==> config.mk <==
export PLATFORM = ihp-sg13g2
export DESIGN_NAME = dmem_arbiter
export DESIGN_NICKNAME = d
export VERILOG_FILES = /design/src/rtl/dmem_arbiter_pkg.sv /design/src/rtl/arb_wait_ctr.sv /design/src/rtl/dmem_arbiter.sv
export SDC_FILE = /design/constraint.sdc
export NUM_CORES = 1
export LEC_CHECK = 0
export BUFFER_PORTS_ARGS = -buffer_cell sg13g2_buf_2
export CORE_MARGIN = 25
export CORE_UTILIZATION = 40
export DETAILED_ROUTE_END_ITERATION = 16
export GPL_TIMING_DRIVEN = 0
export HOLD_SLACK_MARGIN = 0.15
export PLACE_DENSITY = 0.73
export SYNTH_ARGS = -nofsm -noshare
export SYNTH_HDL_FRONTEND = slang
export SYNTH_SLANG_ARGS = --single-unit
==> constraint.sdc <==
create_clock -name clk -period 1.3 [get_ports clk]
set_input_delay 0.39 -clock clk [delete_from_list [all_inputs] [get_ports clk]]
set_output_delay 0.39 -clock clk [all_outputs]
set_load 0.1 [all_outputs]
==> src/rtl/dmem_arbiter_pkg.sv <==
`default_nettype none
// ============================================================================
// Module   : dmem_arbiter_pkg
// Brief    : Shared FSM state encoding and port-select constants for the
//            data-memory arbiter.
// Revision : 1.0 - initial release
// ============================================================================
package dmem_arbiter_pkg;

    typedef enum logic [0:0] {
        P0_PRI   = 1'b0,
        P1_FORCE = 1'b1
    } arb_state_e;

    // One-hot grant vector: bit 0 = port 0, bit 1 = port 1
    localparam logic [1:0] c_sel_none = 2'b00;
    localparam logic [1:0] c_sel_p0   = 2'b01;
    localparam logic [1:0] c_sel_p1   = 2'b10;

    localparam logic [3:0] c_wait_max = 4'd15;

endpackage
`default_nettype wire

==> src/rtl/arb_wait_ctr.sv <==
`default_nettype none
// ============================================================================
// Module   : arb_wait_ctr
// Brief    : Saturating count of consecutive port-1 denials with a threshold
//            flag that triggers the forced grant.
// Revision : 1.0 - initial release
// ============================================================================
module arb_wait_ctr
    import dmem_arbiter_pkg::*;
#(
    parameter int MAX_WAIT = 4
) (
    input  logic clk,
    input  logic reset,
    input  logic denied,
    output logic at_thresh
);

    if ((MAX_WAIT < 1) || (MAX_WAIT > 15)) begin : g_bad_max_wait
        $error("arb_wait_ctr: MAX_WAIT must be in 1..15");
    end

    localparam logic [3:0] c_thresh = 4'(MAX_WAIT - 1);

    logic [3:0] r_cnt;

    always_ff @(posedge clk) begin
        if (reset) begin
            r_cnt <= 4'd0;
        end else if (!denied) begin
            r_cnt <= 4'd0;
        end else if (r_cnt != c_wait_max) begin
            r_cnt <= r_cnt + 4'd1;
        end
    end

    assign at_thresh = (r_cnt == c_thresh);

endmodule
`default_nettype wire

==> src/rtl/dmem_arbiter.sv <==
`default_nettype none
// ============================================================================
// Module   : dmem_arbiter
// Brief    : Two-port data-memory arbiter: CPU (port 0) has priority, port 1
//            is force-granted after MAX_WAIT consecutive denials.
// Revision : 1.0 - initial release
// ============================================================================
module dmem_arbiter
    import dmem_arbiter_pkg::*;
#(
    parameter int DATA_WIDTH = 16,
    parameter int ADDR_WIDTH = 8,
    parameter int MAX_WAIT   = 4
) (
    input  logic                  clk,
    input  logic                  reset,
    input  logic                  p0_req,
    input  logic                  p0_we,
    input  logic [ADDR_WIDTH-1:0] p0_addr,
    input  logic [DATA_WIDTH-1:0] p0_wdata,
    output logic                  p0_gnt,
    output logic                  p0_rvalid,
    output logic [DATA_WIDTH-1:0] p0_rdata,
    input  logic                  p1_req,
    input  logic                  p1_we,
    input  logic [ADDR_WIDTH-1:0] p1_addr,
    input  logic [DATA_WIDTH-1:0] p1_wdata,
    output logic                  p1_gnt,
    output logic                  p1_rvalid,
    output logic [DATA_WIDTH-1:0] p1_rdata,
    output logic                  cpu_stall,
    output logic                  mem_read,
    output logic                  mem_write,
    output logic [ADDR_WIDTH-1:0] mem_addr,
    output logic [DATA_WIDTH-1:0] mem_wdata,
    input  logic [DATA_WIDTH-1:0] mem_rdata
);

    arb_state_e            r_state;
    logic [1:0]            w_sel;
    logic                  w_p1_denied;
    logic                  w_at_thresh;
    logic                  r_p0_rvalid;
    logic                  r_p1_rvalid;
    logic [DATA_WIDTH-1:0] r_p0_rdata;
    logic [DATA_WIDTH-1:0] r_p1_rdata;

    // In P1_FORCE port 0 is never granted, even if port 1 has gone away
    always_comb begin
        w_sel = c_sel_none;
        unique case (r_state)
            P0_PRI: begin
                if (p0_req)      w_sel = c_sel_p0;
                else if (p1_req) w_sel = c_sel_p1;
            end
            P1_FORCE: begin
                if (p1_req)      w_sel = c_sel_p1;
            end
            default: w_sel = c_sel_none;
        endcase
    end

    assign p0_gnt      = w_sel[0];
    assign p1_gnt      = w_sel[1];
    assign cpu_stall   = p0_req & ~p0_gnt;
    assign w_p1_denied = p1_req & ~p1_gnt;

    arb_wait_ctr #(
        .MAX_WAIT (MAX_WAIT)
    ) u_wait_ctr (
        .clk       (clk),
        .reset     (reset),
        .denied    (w_p1_denied),
        .at_thresh (w_at_thresh)
    );

    always_ff @(posedge clk) begin
        if (reset) begin
            r_state <= P0_PRI;
        end else begin
            unique case (r_state)
                P0_PRI:   if (w_p1_denied && w_at_thresh) r_state <= P1_FORCE;
                P1_FORCE: r_state <= P0_PRI;
                default:  r_state <= P0_PRI;
            endcase
        end
    end

    // Strobes are gated by reset so no access reaches memory while it is held
    always_comb begin
        mem_read  = 1'b0;
        mem_write = 1'b0;
        mem_addr  = '0;
        mem_wdata = '0;
        if (p0_gnt) begin
            mem_read  = ~p0_we & ~reset;
            mem_write =  p0_we & ~reset;
            mem_addr  = p0_addr;
            mem_wdata = p0_wdata;
        end else if (p1_gnt) begin
            mem_read  = ~p1_we & ~reset;
            mem_write =  p1_we & ~reset;
            mem_addr  = p1_addr;
            mem_wdata = p1_wdata;
        end
    end

    always_ff @(posedge clk) begin
        if (reset) begin
            r_p0_rvalid <= 1'b0;
            r_p1_rvalid <= 1'b0;
            r_p0_rdata  <= '0;
            r_p1_rdata  <= '0;
        end else begin
            r_p0_rvalid <= p0_gnt & ~p0_we;
            r_p1_rvalid <= p1_gnt & ~p1_we;
            if (p0_gnt && !p0_we) r_p0_rdata <= mem_rdata;
            if (p1_gnt && !p1_we) r_p1_rdata <= mem_rdata;
        end
    end

    // A read captured just before reset rises must not be reported
    assign p0_rvalid = r_p0_rvalid & ~reset;
    assign p1_rvalid = r_p1_rvalid & ~reset;
    assign p0_rdata  = r_p0_rdata;
    assign p1_rdata  = r_p1_rdata;

endmodule
`default_nettype wire

# Yosys cells after proc, flatten, opt, wreduce, memory -nomap -nowiden
# Cells that the tools add are included.
[word_totals]
reg_bits = 39
latchBits = 0
mem_bits_rw = 0
mem_bits_ro = 0
out_inout_bits = 63
word_cells = 45
n_memories = 0
[op_classes]
addsub = 1
n_mul = 0
div_mod_pow = 0
magnitude_cmp = 0
n_eq_ne = 2
shift = 0
muxes = 13
bitwise = 17
n_reduce_logical = 6
[op_table]
columns = ["cell", "count"]
rows = [
  ["two-way mux 16 bit", 2],
  ["two-way mux 8 bit", 2],
  ["bitwise AND 1 bit", 10],
  ["NOT 1 bit", 7],
  ["two-way mux 1 bit", 5],
  ["adder 4 x 1 -> 4 bit (second input constant)", 1],
  ["equality test 4 x 2 -> 1 bit (second input constant)", 1],
  ["two-way mux 2 bit", 2],
  ["!= test 4 bit (second input constant)", 1],
  ["one-hot mux 2 bit (2 select lines)", 1],
  ["logical AND 1 bit", 3],
  ["logical NOT 1 bit", 2],
  ["one-hot mux 1 bit (2 select lines)", 1],
  ["OR reduction 2 bit", 1],
]

# Depth between registers and ports, before layout
# Gate-level depths: netlist of the first run.
[depth]
depth_word = 8
ltp_mapped = 6
mapped_depth_nobuf = 4

# Cells and area by module
# Synthesis of the first run repeated with hierarchy kept, for this count alone.
[unflattened]
cells_unflattened = 261
area_unflattened_um2 = 3939.1
[by_module_without_submodules]
columns = ["mod", "instances", "cells_each", "area_each_um2"]
rows = [
  ["dmem_arbiter", 1, 241, 3601.6],
  ["arb_wait_ctr", 1, 20, 337.5],
]

# Worst setup path before layout of the first run
# No wires, ideal clock.
[synth_timing]
path_type = "in2out"
from = "input port p0_req"
to = "output port mem_write"
arrival_ns = 1.730
t_required_ns = 0.910
slack_ns = -0.820
cell_stages = 6
n_path_buf = 2
cell_sequence = "nand2b_1 -> buf_8 -> inv_4 -> buf_1 -> a21oi_1 -> nor2_1"
[synth_rtl]
columns = ["item", "line_no", "text"]
rows = [
  ["start, declared", "dmem_arbiter.sv:17", "input logic p0_req,"],
  ["two-way mux 2 bit", "dmem_arbiter.sv:53", "if (p0_req) w_sel = c_sel_p0;"],
  ["one-hot mux 2 bit (2 select lines)", "dmem_arbiter.sv:51", "unique case (r_state)"],
  ["via p0_gnt", "dmem_arbiter.sv:21", "output logic p0_gnt,"],
  ["two-way mux 1 bit", "dmem_arbiter.sv:95", "if (p0_gnt) begin"],
  ["end, declared", "dmem_arbiter.sv:33", "output logic mem_write,"],
]
# The timed path passes the listed nets, and every way through them passes these cells.

# Worst setup path after layout of the first run
[layout_timing]
from = "input port p0_req"
to = "output port mem_addr[0]"
[layout_between]
elab_chain_cells = 4
[layout_lines]
columns = ["item", "line_no", "text"]
rows = [
  ["two-way mux 2 bit *", "dmem_arbiter.sv:53", ""],
  ["one-hot mux 2 bit (2 select lines) *", "dmem_arbiter.sv:51", ""],
  ["two-way mux 8 bit", "dmem_arbiter.sv:100", "end else if (p1_gnt) begin"],
  ["two-way mux 8 bit *", "dmem_arbiter.sv:95", ""],
  ["end, declared", "dmem_arbiter.sv:34", "output logic [ADDR_WIDTH-1:0] mem_addr,"],
]
# Every way passes the cells marked *; elsewhere a longest branch is shown, timed or not.

==> results of run 1 <==
==> timing repair <==
item	in CTS	in global routing
gates cloned	0	0
pin swaps	8	9
setup buffers	9	10
gates resized for setup	108	11
setup endpoints to repair	32	38
==> per-stage QoR <==
step | TNS, ns | hold WS (ns) | power, mW | util [%] | cell area, um2
floorplan | -12.88 | 0.288 | 2.23 | - | 4330
global placement | -6.53 | 0.286 | 2.41 | 59.2 | 5510
detailed placement | -16.61 | 0.290 | 2.43 | 60.5 | 5630
CTS | -6.29 | 0.302 | 3.12 | 71.0 | 6600
global route | -9.47 | 0.309 | 3.24 | 73.4 | 6830
finish | -6.78 | 0.301 | 3.13 | 73.4 | 6830
==> flip-flops by register name, indices dropped and copies added, names as in the netlist <==
| signal | flops |
|---|---|
| p1_rdata | 16 |
| u_wait_ctr.r_cnt | 4 |
| p0_rdata | 16 |
| r_p0_rvalid | 1 |
| r_p1_rvalid | 1 |
| r_state | 1 |
==> worst reg2reg max path, stage delays in order, from the launching register on <==
cell and delay [ns]:
dfrbpq_1 0.19, nand2b_1 0.09, buf_8 0.09, buf_1 0.09, inv_4 0.05, nor2_2 0.14
buf_8 0.12, buf_2 0.15, mux2_1 0.19
==> worst paths after layout <==
kind | start | end
worst max register to register | r_state | p1_rdata[10]
worst min-delay path | p0_rdata[6] | p0_rdata[6]
worst min register to register | p0_rdata[6] | p0_rdata[6]
worst max-delay path | p0_req | mem_addr[0]
==> cell usage after synthesis (all sizes together) <==
cell and number:
buf 19, or2 1, inv 44, nand2 1
nor2b 35, and2 3, dfrbpq 39, nand2b 2
nor4 1, mux2 16, a21oi 5, nand3 43
nor2 4, nor3 4, o21ai 41, tiehi 1
==> final cells by class <==
type | count | area (um2)
Fill cell | 412 | 2470
Clock inverter | 1 | 5.44
Timing Repair Buffer | 166 | 2340
Sequential cell | 39 | 1910
Tie cell | 39 | 283
Clock buffer | 9 | 131
Buffer | 17 | 321
Multi-Input combinational cell | 156 | 1590
Inverter | 44 | 245
==> cell families (layout without fill, tap and decap cells) <==
group	count (synthesis)	after routing	share of synthesized area, %
other cells	1	39	0.186
buf+inv	63	237	10.9
simple gates	94	94	21.9
compound gates	46	46	10.7
mux	16	16	7.42
flops	39	39	48.8
==> cells in the final DEF, fill, tap and decap left out, drive strengths merged, types with 5 or more instances in the layout <==
master and count:
buf 192, inv 45, nand3 43, o21ai 41
dfrbpq 39, tiehi 39, nor2b 35, mux2 16
a21oi 5
==> routing by layer <==
layer	wire [um]	up-vias
Metal1	-	1253
Metal2	5800	1102
Metal3	6680	98
Metal4	460	4
Metal5	15	-
==> power by group through the flow <==
stage	clock (mW)	sequential, mW	combinational, mW
2_1_floorplan	0	1.84	0.388
3_3_place_gp	0	1.70	0.703
3_5_place_dp	0	1.71	0.724
4_1_cts	0.546	1.69	0.886
5_1_grt	0.598	1.69	0.960
6_report	0.522	1.69	0.921
==> impl_metrics.ini, run 1 <==
[status]
status = complete, but fails checks
failed_checks = negative setup slack

[layout]
n_antenna_cell = 0
fin_cells = 471
nets = 542
area_growth_syn_to_layout_pct = 74.5
drive_gt1_share_pct = 38.6

[job]
drv_cap = 0

[timing]
hold_viol_final = 0
drv_fanout = 0
finClkSkew_ns = 0.00273
fin_crit_sh_pct = 124
setup_viol = 27
slew_violations = 0
clock.fmax_mhz = 621
final.min_clock_period_ns = 1.61
max_slew_margin_pct = 90.8
layout_setup_ws_ns = -0.310
worst_pin_slew_ns = 0.230
grt_setup_unrepaired = yes

[global_route]
grtUsagemetal4_pct = 0.126
grt.busiest_layer = Metal2
grt_pass1_vias = 2470
grt_pass1_wl_mm = 18.6
antenna_found_initial = 0
metal3_usage_pct = 14.0
gr-total-overflow = 0
track_usage_pct = 8.00
grt_start_max_net_pins = 9
grt_util_metal2_pct = 18.3

[placement]
gp_congestion = 0.619
io_buffers = 130
place_ws_ns = -0.632
hpwl_mm = 10.1
dp_cells = 444

[logic_synthesis]
ys_ff_latch = 39
synth_cell_types = 21
ys_top_cells_by_area = dfrbpq_1 (49%), nand3_1 (10%), o21ai_1 (9.5%)
yosysWarnings = 1
synth_top_area_cell = dfrbpq_1
avgSynthCellArea_um2 = 15.1
syn_area_um2 = 3910
yosysSeqAreaShare_pct = 48.8
synth_top_area_share_pct = 48.8
synthCells = 259

[clocking]
clock_latency_ns = 0.22
postCtsHoldBufs = 0
cts_buffer_depth = 2
htree_levels = 3
cts_made_buffers = 9
clk_transition_reported_paths_ns = 0.04
tritoncts = built
root_buffer = buf_4
cts.sinks = 39

[worst_setup_path]
crit_path_frequent_cell = buf_16
crit_buf_inv = 7
max_stage_delay_ns = 0.16
critPathKind = in -> out
r2r_cells = 8
rrSetupSlack_ns = 0.09
cp_cell_sequence = buf_8 > nand2b_1 > buf_8 > buf_16 > buf_16 > buf_16 > buf_16 > o21ai_1 > buf_8
critPathMaxFanout = 8
worst_path_max_delay_cell = o21ai_1
cp.depth = 9
crit_path_end_kind = primary output
critPathRequiredTime_ns = 0.91
cp_data_arrival_time_ns = 1.22
critPathTopFamily = buffers and inverters
crit_path_start_kind = input pin

[floorplan]
die_x_um = 149
dieArea_um2 = 22200
taps = 0
die_h_um = 149
start_util_pct = 42.1
core-area_um2 = 9300
placementRows = 25
io_pins = 133

[min_path]
hold_path_depth = 2
holdCritPathClass = reg -> reg

[route]
dr.pass1.iters = 4
totalWireLength_mm = 13.0
wire_per_inst_um = 27.5
drtAntennaViolNets = 0
drtIter0Drc = 185
drc_errors = 0
post_drt_via_cell_ratio = 5.22
vias = 2457

[power]
power_density_nw_per_um2 = 458
clockPowerShare_pct = 16.7
power.net_switching_mw = 0.835
vdd_drop_max_mv = 4.17
netSwitchingFraction_pct = 26.7
comb_power_share_pct = 29.4
pwr-share-seq_pct = 53.9
p_int_mw = 2.29
leakage_nw = 226
Power figures use the tool's default switching activity.
==> inputs of run 2 (changes only) <==
--- a/config.mk
+++ b/config.mk
@@ -6,12 +6,14 @@
 export NUM_CORES = 1
 export LEC_CHECK = 0
 export BUFFER_PORTS_ARGS = -buffer_cell sg13g2_buf_2
+export CELL_PAD_IN_SITES_DETAIL_PLACEMENT = 1
+export CELL_PAD_IN_SITES_GLOBAL_PLACEMENT = 2
 export CORE_MARGIN = 25
-export CORE_UTILIZATION = 40
+export CORE_UTILIZATION = 24
 export DETAILED_ROUTE_END_ITERATION = 16
 export GPL_TIMING_DRIVEN = 0
 export HOLD_SLACK_MARGIN = 0.15
-export PLACE_DENSITY = 0.73
+export PLACE_DENSITY = 0.75
 export SYNTH_ARGS = -nofsm -noshare
 export SYNTH_HDL_FRONTEND = slang
 export SYNTH_SLANG_ARGS = --single-unit
==> run 2 against run 1 <==
Via count shrank 6.3%. Hold slack worse by 0.0013 ns. Critical path depth unchanged. The run still ends with negative setup slack unresolved. Setup slack gained 0.012 ns. Sequential share of layout area is 0.60 points lower. Maximum frequency increased by 0.77%. Clock skew about the same. Highest routed layer is now Metal4. Clock power grew 1%. Register-to-register slack gained 0.07 ns. First-iteration DRC count decreased by 39%.
==> impl_metrics.ini, run 2 (synthesis gave the netlist of run 1 again) <==
[placement]
hpwl_mm = 11.3
gp_congestion = 0.601
place_ws_ns = -0.702
io_buffers = 130

[clocking]
clk_transition_reported_paths_ns = 0.04
cts_made_buffers = 9
cts_buffer_depth = 2
htree_levels = 3
tritoncts = built
cts.sinks = 39
clock_latency_ns = 0.22
postCtsHoldBufs = 0
root_buffer = buf_4

[route]
drc_errors = 0
dr.pass1.iters = 4
post_drt_via_cell_ratio = 4.90
totalWireLength_mm = 14.0
drtAntennaViolNets = 0
wire_per_inst_um = 29.9
vias = 2301
drtIter0Drc = 113

[global_route]
track_usage_pct = 6.09
grt_start_max_net_pins = 9
grtUsagemetal4_pct = 0
grt_util_metal2_pct = 12.7
antenna_found_initial = 0
metal3_usage_pct = 11.7
gr-total-overflow = 0
grt.busiest_layer = Metal2
grt_pass1_wl_mm = 20.6
grt_pass1_vias = 2671

[worst_setup_path]
endpoint = mem_wdata[14]
r2r_end = p1_rdata[14]
cp_data_arrival_time_ns = 1.21
crit_path_start = p0_req
crit_path_start_kind = input pin
crit_path_end_kind = primary output
r2r_cells = 7
r2r-start = r_state
critPathKind = in -> out
critPathRequiredTime_ns = 0.91
critPathMaxFanout = 8
rrSetupSlack_ns = 0.16

[timing]
fin_crit_sh_pct = 123
slew_violations = 0
clock.fmax_mhz = 626
grt_setup_unrepaired = yes
whs_ns = 0.299
finClkSkew_ns = 0.00270
max_slew_margin_pct = 91.0
worst_pin_slew_ns = 0.225
layout_setup_ws_ns = -0.298
hold_viol_final = 0
setup_viol = 27
final.min_clock_period_ns = 1.60
drv_fanout = 0

[floorplan]
start_util_pct = 24.7
taps = 0
die_x_um = 178
placementRows = 33
core-area_um2 = 15900
die_h_um = 178
dieArea_um2 = 31600
io_pins = 133

[layout]
n_antenna_cell = 0
final_common_cell = buf_2
area_growth_syn_to_layout_pct = 78.5
nets = 541
fillers = 1131
final_cell_mix = buf_2 (106), inv_1 (44), nand3_1 (43)
drive_gt1_share_pct = 39.6

[status]
status = complete, but fails checks
failed_checks = negative setup slack

[min_path]
hold_path_depth = 2
holdCritPathClass = reg -> reg

[power]
leakage_nw = 578
vdd_drop_max_mv = 6.61
power_density_nw_per_um2 = 453

[job]
drv_cap = 0
run 2: layer usage:
| layer | routed length [um] | share of wire (%) |
|---|---|---|
| Metal5 | 0 | 0 |
| Metal4 | 77 | 0.55 |
| Metal3 | 7680 | 55 |
| Metal2 | 6280 | 45 |
run 2: cell type report:
type	instances	area, um2	share of cell area, %
timing repair buffer	165	2450	35.1
sequential	39	1910	27.4
multi-input combinational	156	1590	22.7
buffer	17	367	5.25
tie	39	283	4.05
inverter	44	245	3.51
clock buffer	9	131	1.87
clock inverter	1	5.44	0.0780
run 2: worst max-delay path, stage by stage:
cell and delay, ns:
buf_8 0.05, nand2b_1 0.07, buf_8 0.11, buf_16 0.08, buf_16 0.07, buf_16 0.07, buf_16 0.07, o21ai_1 0.15
buf_8 0.15
run 2: worst min path at each step:
stage                              startpoint                  end  slack [ns]
after floorplan           u_wait_ctr.r_cnt[0]  u_wait_ctr.r_cnt[0]        0.29
after global placement            p0_rdata[8]          p0_rdata[8]        0.29
after detailed placement          p0_rdata[7]          p0_rdata[7]        0.29
after CTS                         p0_rdata[7]          p0_rdata[7]        0.30
after global routing                    reset          r_p1_rvalid        0.28
final                             p0_rdata[6]          p0_rdata[6]        0.30
run 2: repair_timing:
item                       4_1_cts  5_1_grt
pin swaps                       20        9
setup endpoints to repair       45       31
setup buffers                    9       10
gates resized for setup        115       16
run 2: through the flow:
step                std cells  power, mW  TNS (ns)  util, %  instance area (um2)
detailed placement        444       2.44    -19.14     35.5                 5630
global placement          427       2.42     -7.09     34.7                 5510
floorplan                 297       2.23    -12.88        -                 4330
finish                    470       3.16     -6.50     44.0                 6980
CTS                       463       3.16     -7.03     42.7                 6770
global route              470       3.29     -8.42     44.0                 6980
run 2: power by group:
group	switching (mW)	internal [mW]
Combinational	0.562	0.385
Sequential	0.0128	1.67
Clock	0.272	0.256
Total	0.847	2.31
==> inputs of run 3 (changes only) <==
--- a/config.mk
+++ b/config.mk
@@ -5,15 +5,16 @@
 export SDC_FILE = /design/constraint.sdc
 export NUM_CORES = 1
 export LEC_CHECK = 0
+export ABC_AREA = 1
 export BUFFER_PORTS_ARGS = -buffer_cell sg13g2_buf_2
 export CELL_PAD_IN_SITES_DETAIL_PLACEMENT = 1
 export CELL_PAD_IN_SITES_GLOBAL_PLACEMENT = 2
 export CORE_MARGIN = 25
-export CORE_UTILIZATION = 24
+export CORE_UTILIZATION = 23
 export DETAILED_ROUTE_END_ITERATION = 16
 export GPL_TIMING_DRIVEN = 0
 export HOLD_SLACK_MARGIN = 0.15
-export PLACE_DENSITY = 0.75
+export PLACE_DENSITY = 0.74
 export SYNTH_ARGS = -nofsm -noshare
 export SYNTH_HDL_FRONTEND = slang
 export SYNTH_SLANG_ARGS = --single-unit
==> run 3 against run 2 <==
The run still ends with negative setup slack unresolved. Via count is 7.6% higher. First-iteration DRC count up 8.0%. Maximum frequency is 2.2% lower. Hold slack worse by 0.0088 ns. Die area up 1.3%. Flip-flop and latch count unchanged. Setup slack lost 0.037 ns. Sequential share of layout area shrank 0.34 points. Non-clock buffer count grew 37. Area after synthesis decreased by 2.4%. Cell count increased by 12%. Count of clock-buffer cells in the layout unchanged. Critical path type unchanged. Largest cell class unchanged. Highest routed layer unchanged.
==> impl_metrics.ini, run 3 <==
[layout]
final_common_cell = buf_2
area_growth_syn_to_layout_pct = 85.1
finish.instance_area_um2 = 7070
drive_gt1_share_pct = 39.4
multiInputGateArea_um2 = 1560
regArea_um2 = 1910
final_util_pct = 44.2
n_antenna_cell = 0
fillers = 1185
final_cell_mix = buf_2 (115), buf_1 (54), inv_1 (47)
nets = 596

[timing]
layout_setup_ws_ns = -0.335
max_slew_margin_pct = 90.5
final.min_clock_period_ns = 1.63
clock.fmax_mhz = 612
worst_pin_slew_ns = 0.238
fin_crit_sh_pct = 126
grt_setup_unrepaired = yes
slew_violations = 0
drv_fanout = 0
finClkSkew_ns = 0.00355
hold_viol_final = 0
setup_viol = 28

[route]
post_drt_via_cell_ratio = 4.72
totalWireLength_mm = 14.4
dr.pass1.iters = 4
drtIter0Drc = 122
drtAntennaViolNets = 0
vias = 2477
wire_per_inst_um = 27.4
drc_errors = 0

[floorplan]
dieArea_um2 = 32000
io_pins = 133
taps = 0
die_x_um = 179
start_util_pct = 23.9
placementRows = 33
core-area_um2 = 16000
die_h_um = 179

[logic_synthesis]
synth_ff_type = dfrbpq_1
synth_commonest_cells = nand2_1 (58), inv_1 (47), o21ai_1 (41), dfrbpq_1 (39), nor2b_1 (20)
synth_cell_types = 20
ys_ff_latch = 39
synth_top_area_share_pct = 50.0
ys_top_cells_by_area = dfrbpq_1 (50%), nand2_1 (11%), o21ai_1 (9.7%)
yosysWarnings = 1
syn_area_um2 = 3820
yosysSeqAreaShare_pct = 50.0
synthCells = 273
yosysMostFrequentCell = nand2_1
avgSynthCellArea_um2 = 14.0
synth_top_area_cell = dfrbpq_1

[min_path]
min-delay-start = p0_rdata[2]
hold_path_depth = 2
holdCritPathClass = reg -> reg
min_to = p0_rdata[2]

[worst_setup_path]
rrSetupSlack_ns = -0.14
critPathRequiredTime_ns = 0.91
crit_path_end_kind = primary output
r2r_cells = 17
critPathMaxFanout = 8
r2r-start = r_state
crit_path_start_kind = input pin
critPathKind = in -> out
r2r_end = r_state
cp_data_arrival_time_ns = 1.24

[placement]
hpwl_mm = 11.4
place_area_um2 = 5460
gp_congestion = 0.530
io_buffers = 132

[global_route]
grt_start_max_net_pins = 9
grt_pass1_wl_mm = 21.1
grt_pass1_vias = 2824
track_usage_pct = 6.30
antenna_found_initial = 0
gr-total-overflow = 0

[power]
leakage_nw = 563
vdd_drop_max_mv = 4.25
power_mw = 3.19
power_density_nw_per_um2 = 451

[clocking]
htree_levels = 3
clock_latency_ns = 0.24
clk_transition_reported_paths_ns = 0.04
cts_made_buffers = 9
cts_buffer_depth = 2
postCtsHoldBufs = 0
cts.sinks = 39
tritoncts = built
root_buffer = buf_4

[status]
status = complete, but fails checks
failed_checks = negative setup slack

[job]
drv_cap = 0
run 3: cell types whose count changed after synthesis, moves of 3 or more:
cell      change
and2_1        -3
buf_1         -4
inv_1         +4
mux2_1       -16
nand2_1      +57
nand2b_1     +15
nand3_1      -39
nand4_1      +16
nor2b_1      -15
nor3_1        -3
run 3: kinds of logic (layout without fill, tap and decap cells):
| group | count (synthesis) | count (layout) | synth area share, % |
|---|---|---|---|
| other | 1 | 39 | 0.190 |
| DFF | 39 | 39 | 50.0 |
| buffers and inverters | 64 | 278 | 11.3 |
| and+or+nand+nor | 121 | 121 | 26.8 |
| AOI/OAI and AO/OA | 46 | 46 | 10.9 |
| xor gates and xnor gates | 2 | 2 | 0.760 |
run 3: area by class of cell:
type | count | share of cell area, %
Timing Repair Buffer | 208 | 36.9
Sequential cell | 39 | 27.0
Multi-Input combinational cell | 169 | 22.1
Buffer | 11 | 4.08
Tie cell | 39 | 4.00
Inverter | 49 | 3.95
Clock buffer | 9 | 1.85
Clock inverter | 1 | 0.0770
run 3: metal layers:
layer	vias to the layer above	routed length (um)	global-route usage [%]
Metal3	20	4780	7.72
Metal1	1350	-	-
Metal4	0	259	0.229
Metal5	-	0	0
Metal2	1107	9360	18.5
run 3: metrics by stage:
step / hold WS [ns] / setup TNS, ns / setup slack (ns) / std cells
floorplan: 0.272 / -13.76 / -0.569 / 311
global placement: 0.276 / -10.33 / -0.414 / 443
detailed placement: 0.280 / -20.75 / -0.758 / 459
CTS: 0.293 / -9.58 / -0.317 / 534
global route: 0.315 / -11.37 / -0.432 / 525
finish: 0.290 / -8.08 / -0.335 / 525
run 3: report_power, final:
part	internal (mW)	total, mW	switching, mW
Sequential	1.68	1.70	0.0144
Combinational	0.372	0.967	0.594
Clock	0.256	0.528	0.272
run 3: worst max-delay path: stages:
cell	delay, ns
buf_2	0.07
nand2_2	0.06
buf_1	0.08
inv_2	0.04
nor2b_2	0.08
buf_8	0.10
buf_16	0.07
buf_16	0.07
nand2_2	0.04
o21ai_1	0.08
buf_8	0.16
run 3: repair_timing:
action | 4_1_cts | 5_1_grt
pin swaps | 11 | 8
setup buffers | 66 | 24
endpoints found under the setup margin | 27 | 39
cloned | 0 | 0
gates resized for setup | 137 | 24
run 3: worst max-delay path by stage:
stage             from            end  depth (start not counted)
2_1_floorplan   p0_req    mem_addr[0]                          7
6_report        p0_req   mem_wdata[3]                         11
3_5_place_dp    p1_req  mem_wdata[11]                         10
5_1_grt        r_state  mem_wdata[15]                         11
4_1_cts        r_state       mem_read                         10
3_3_place_gp    p1_req   mem_wdata[6]                          8
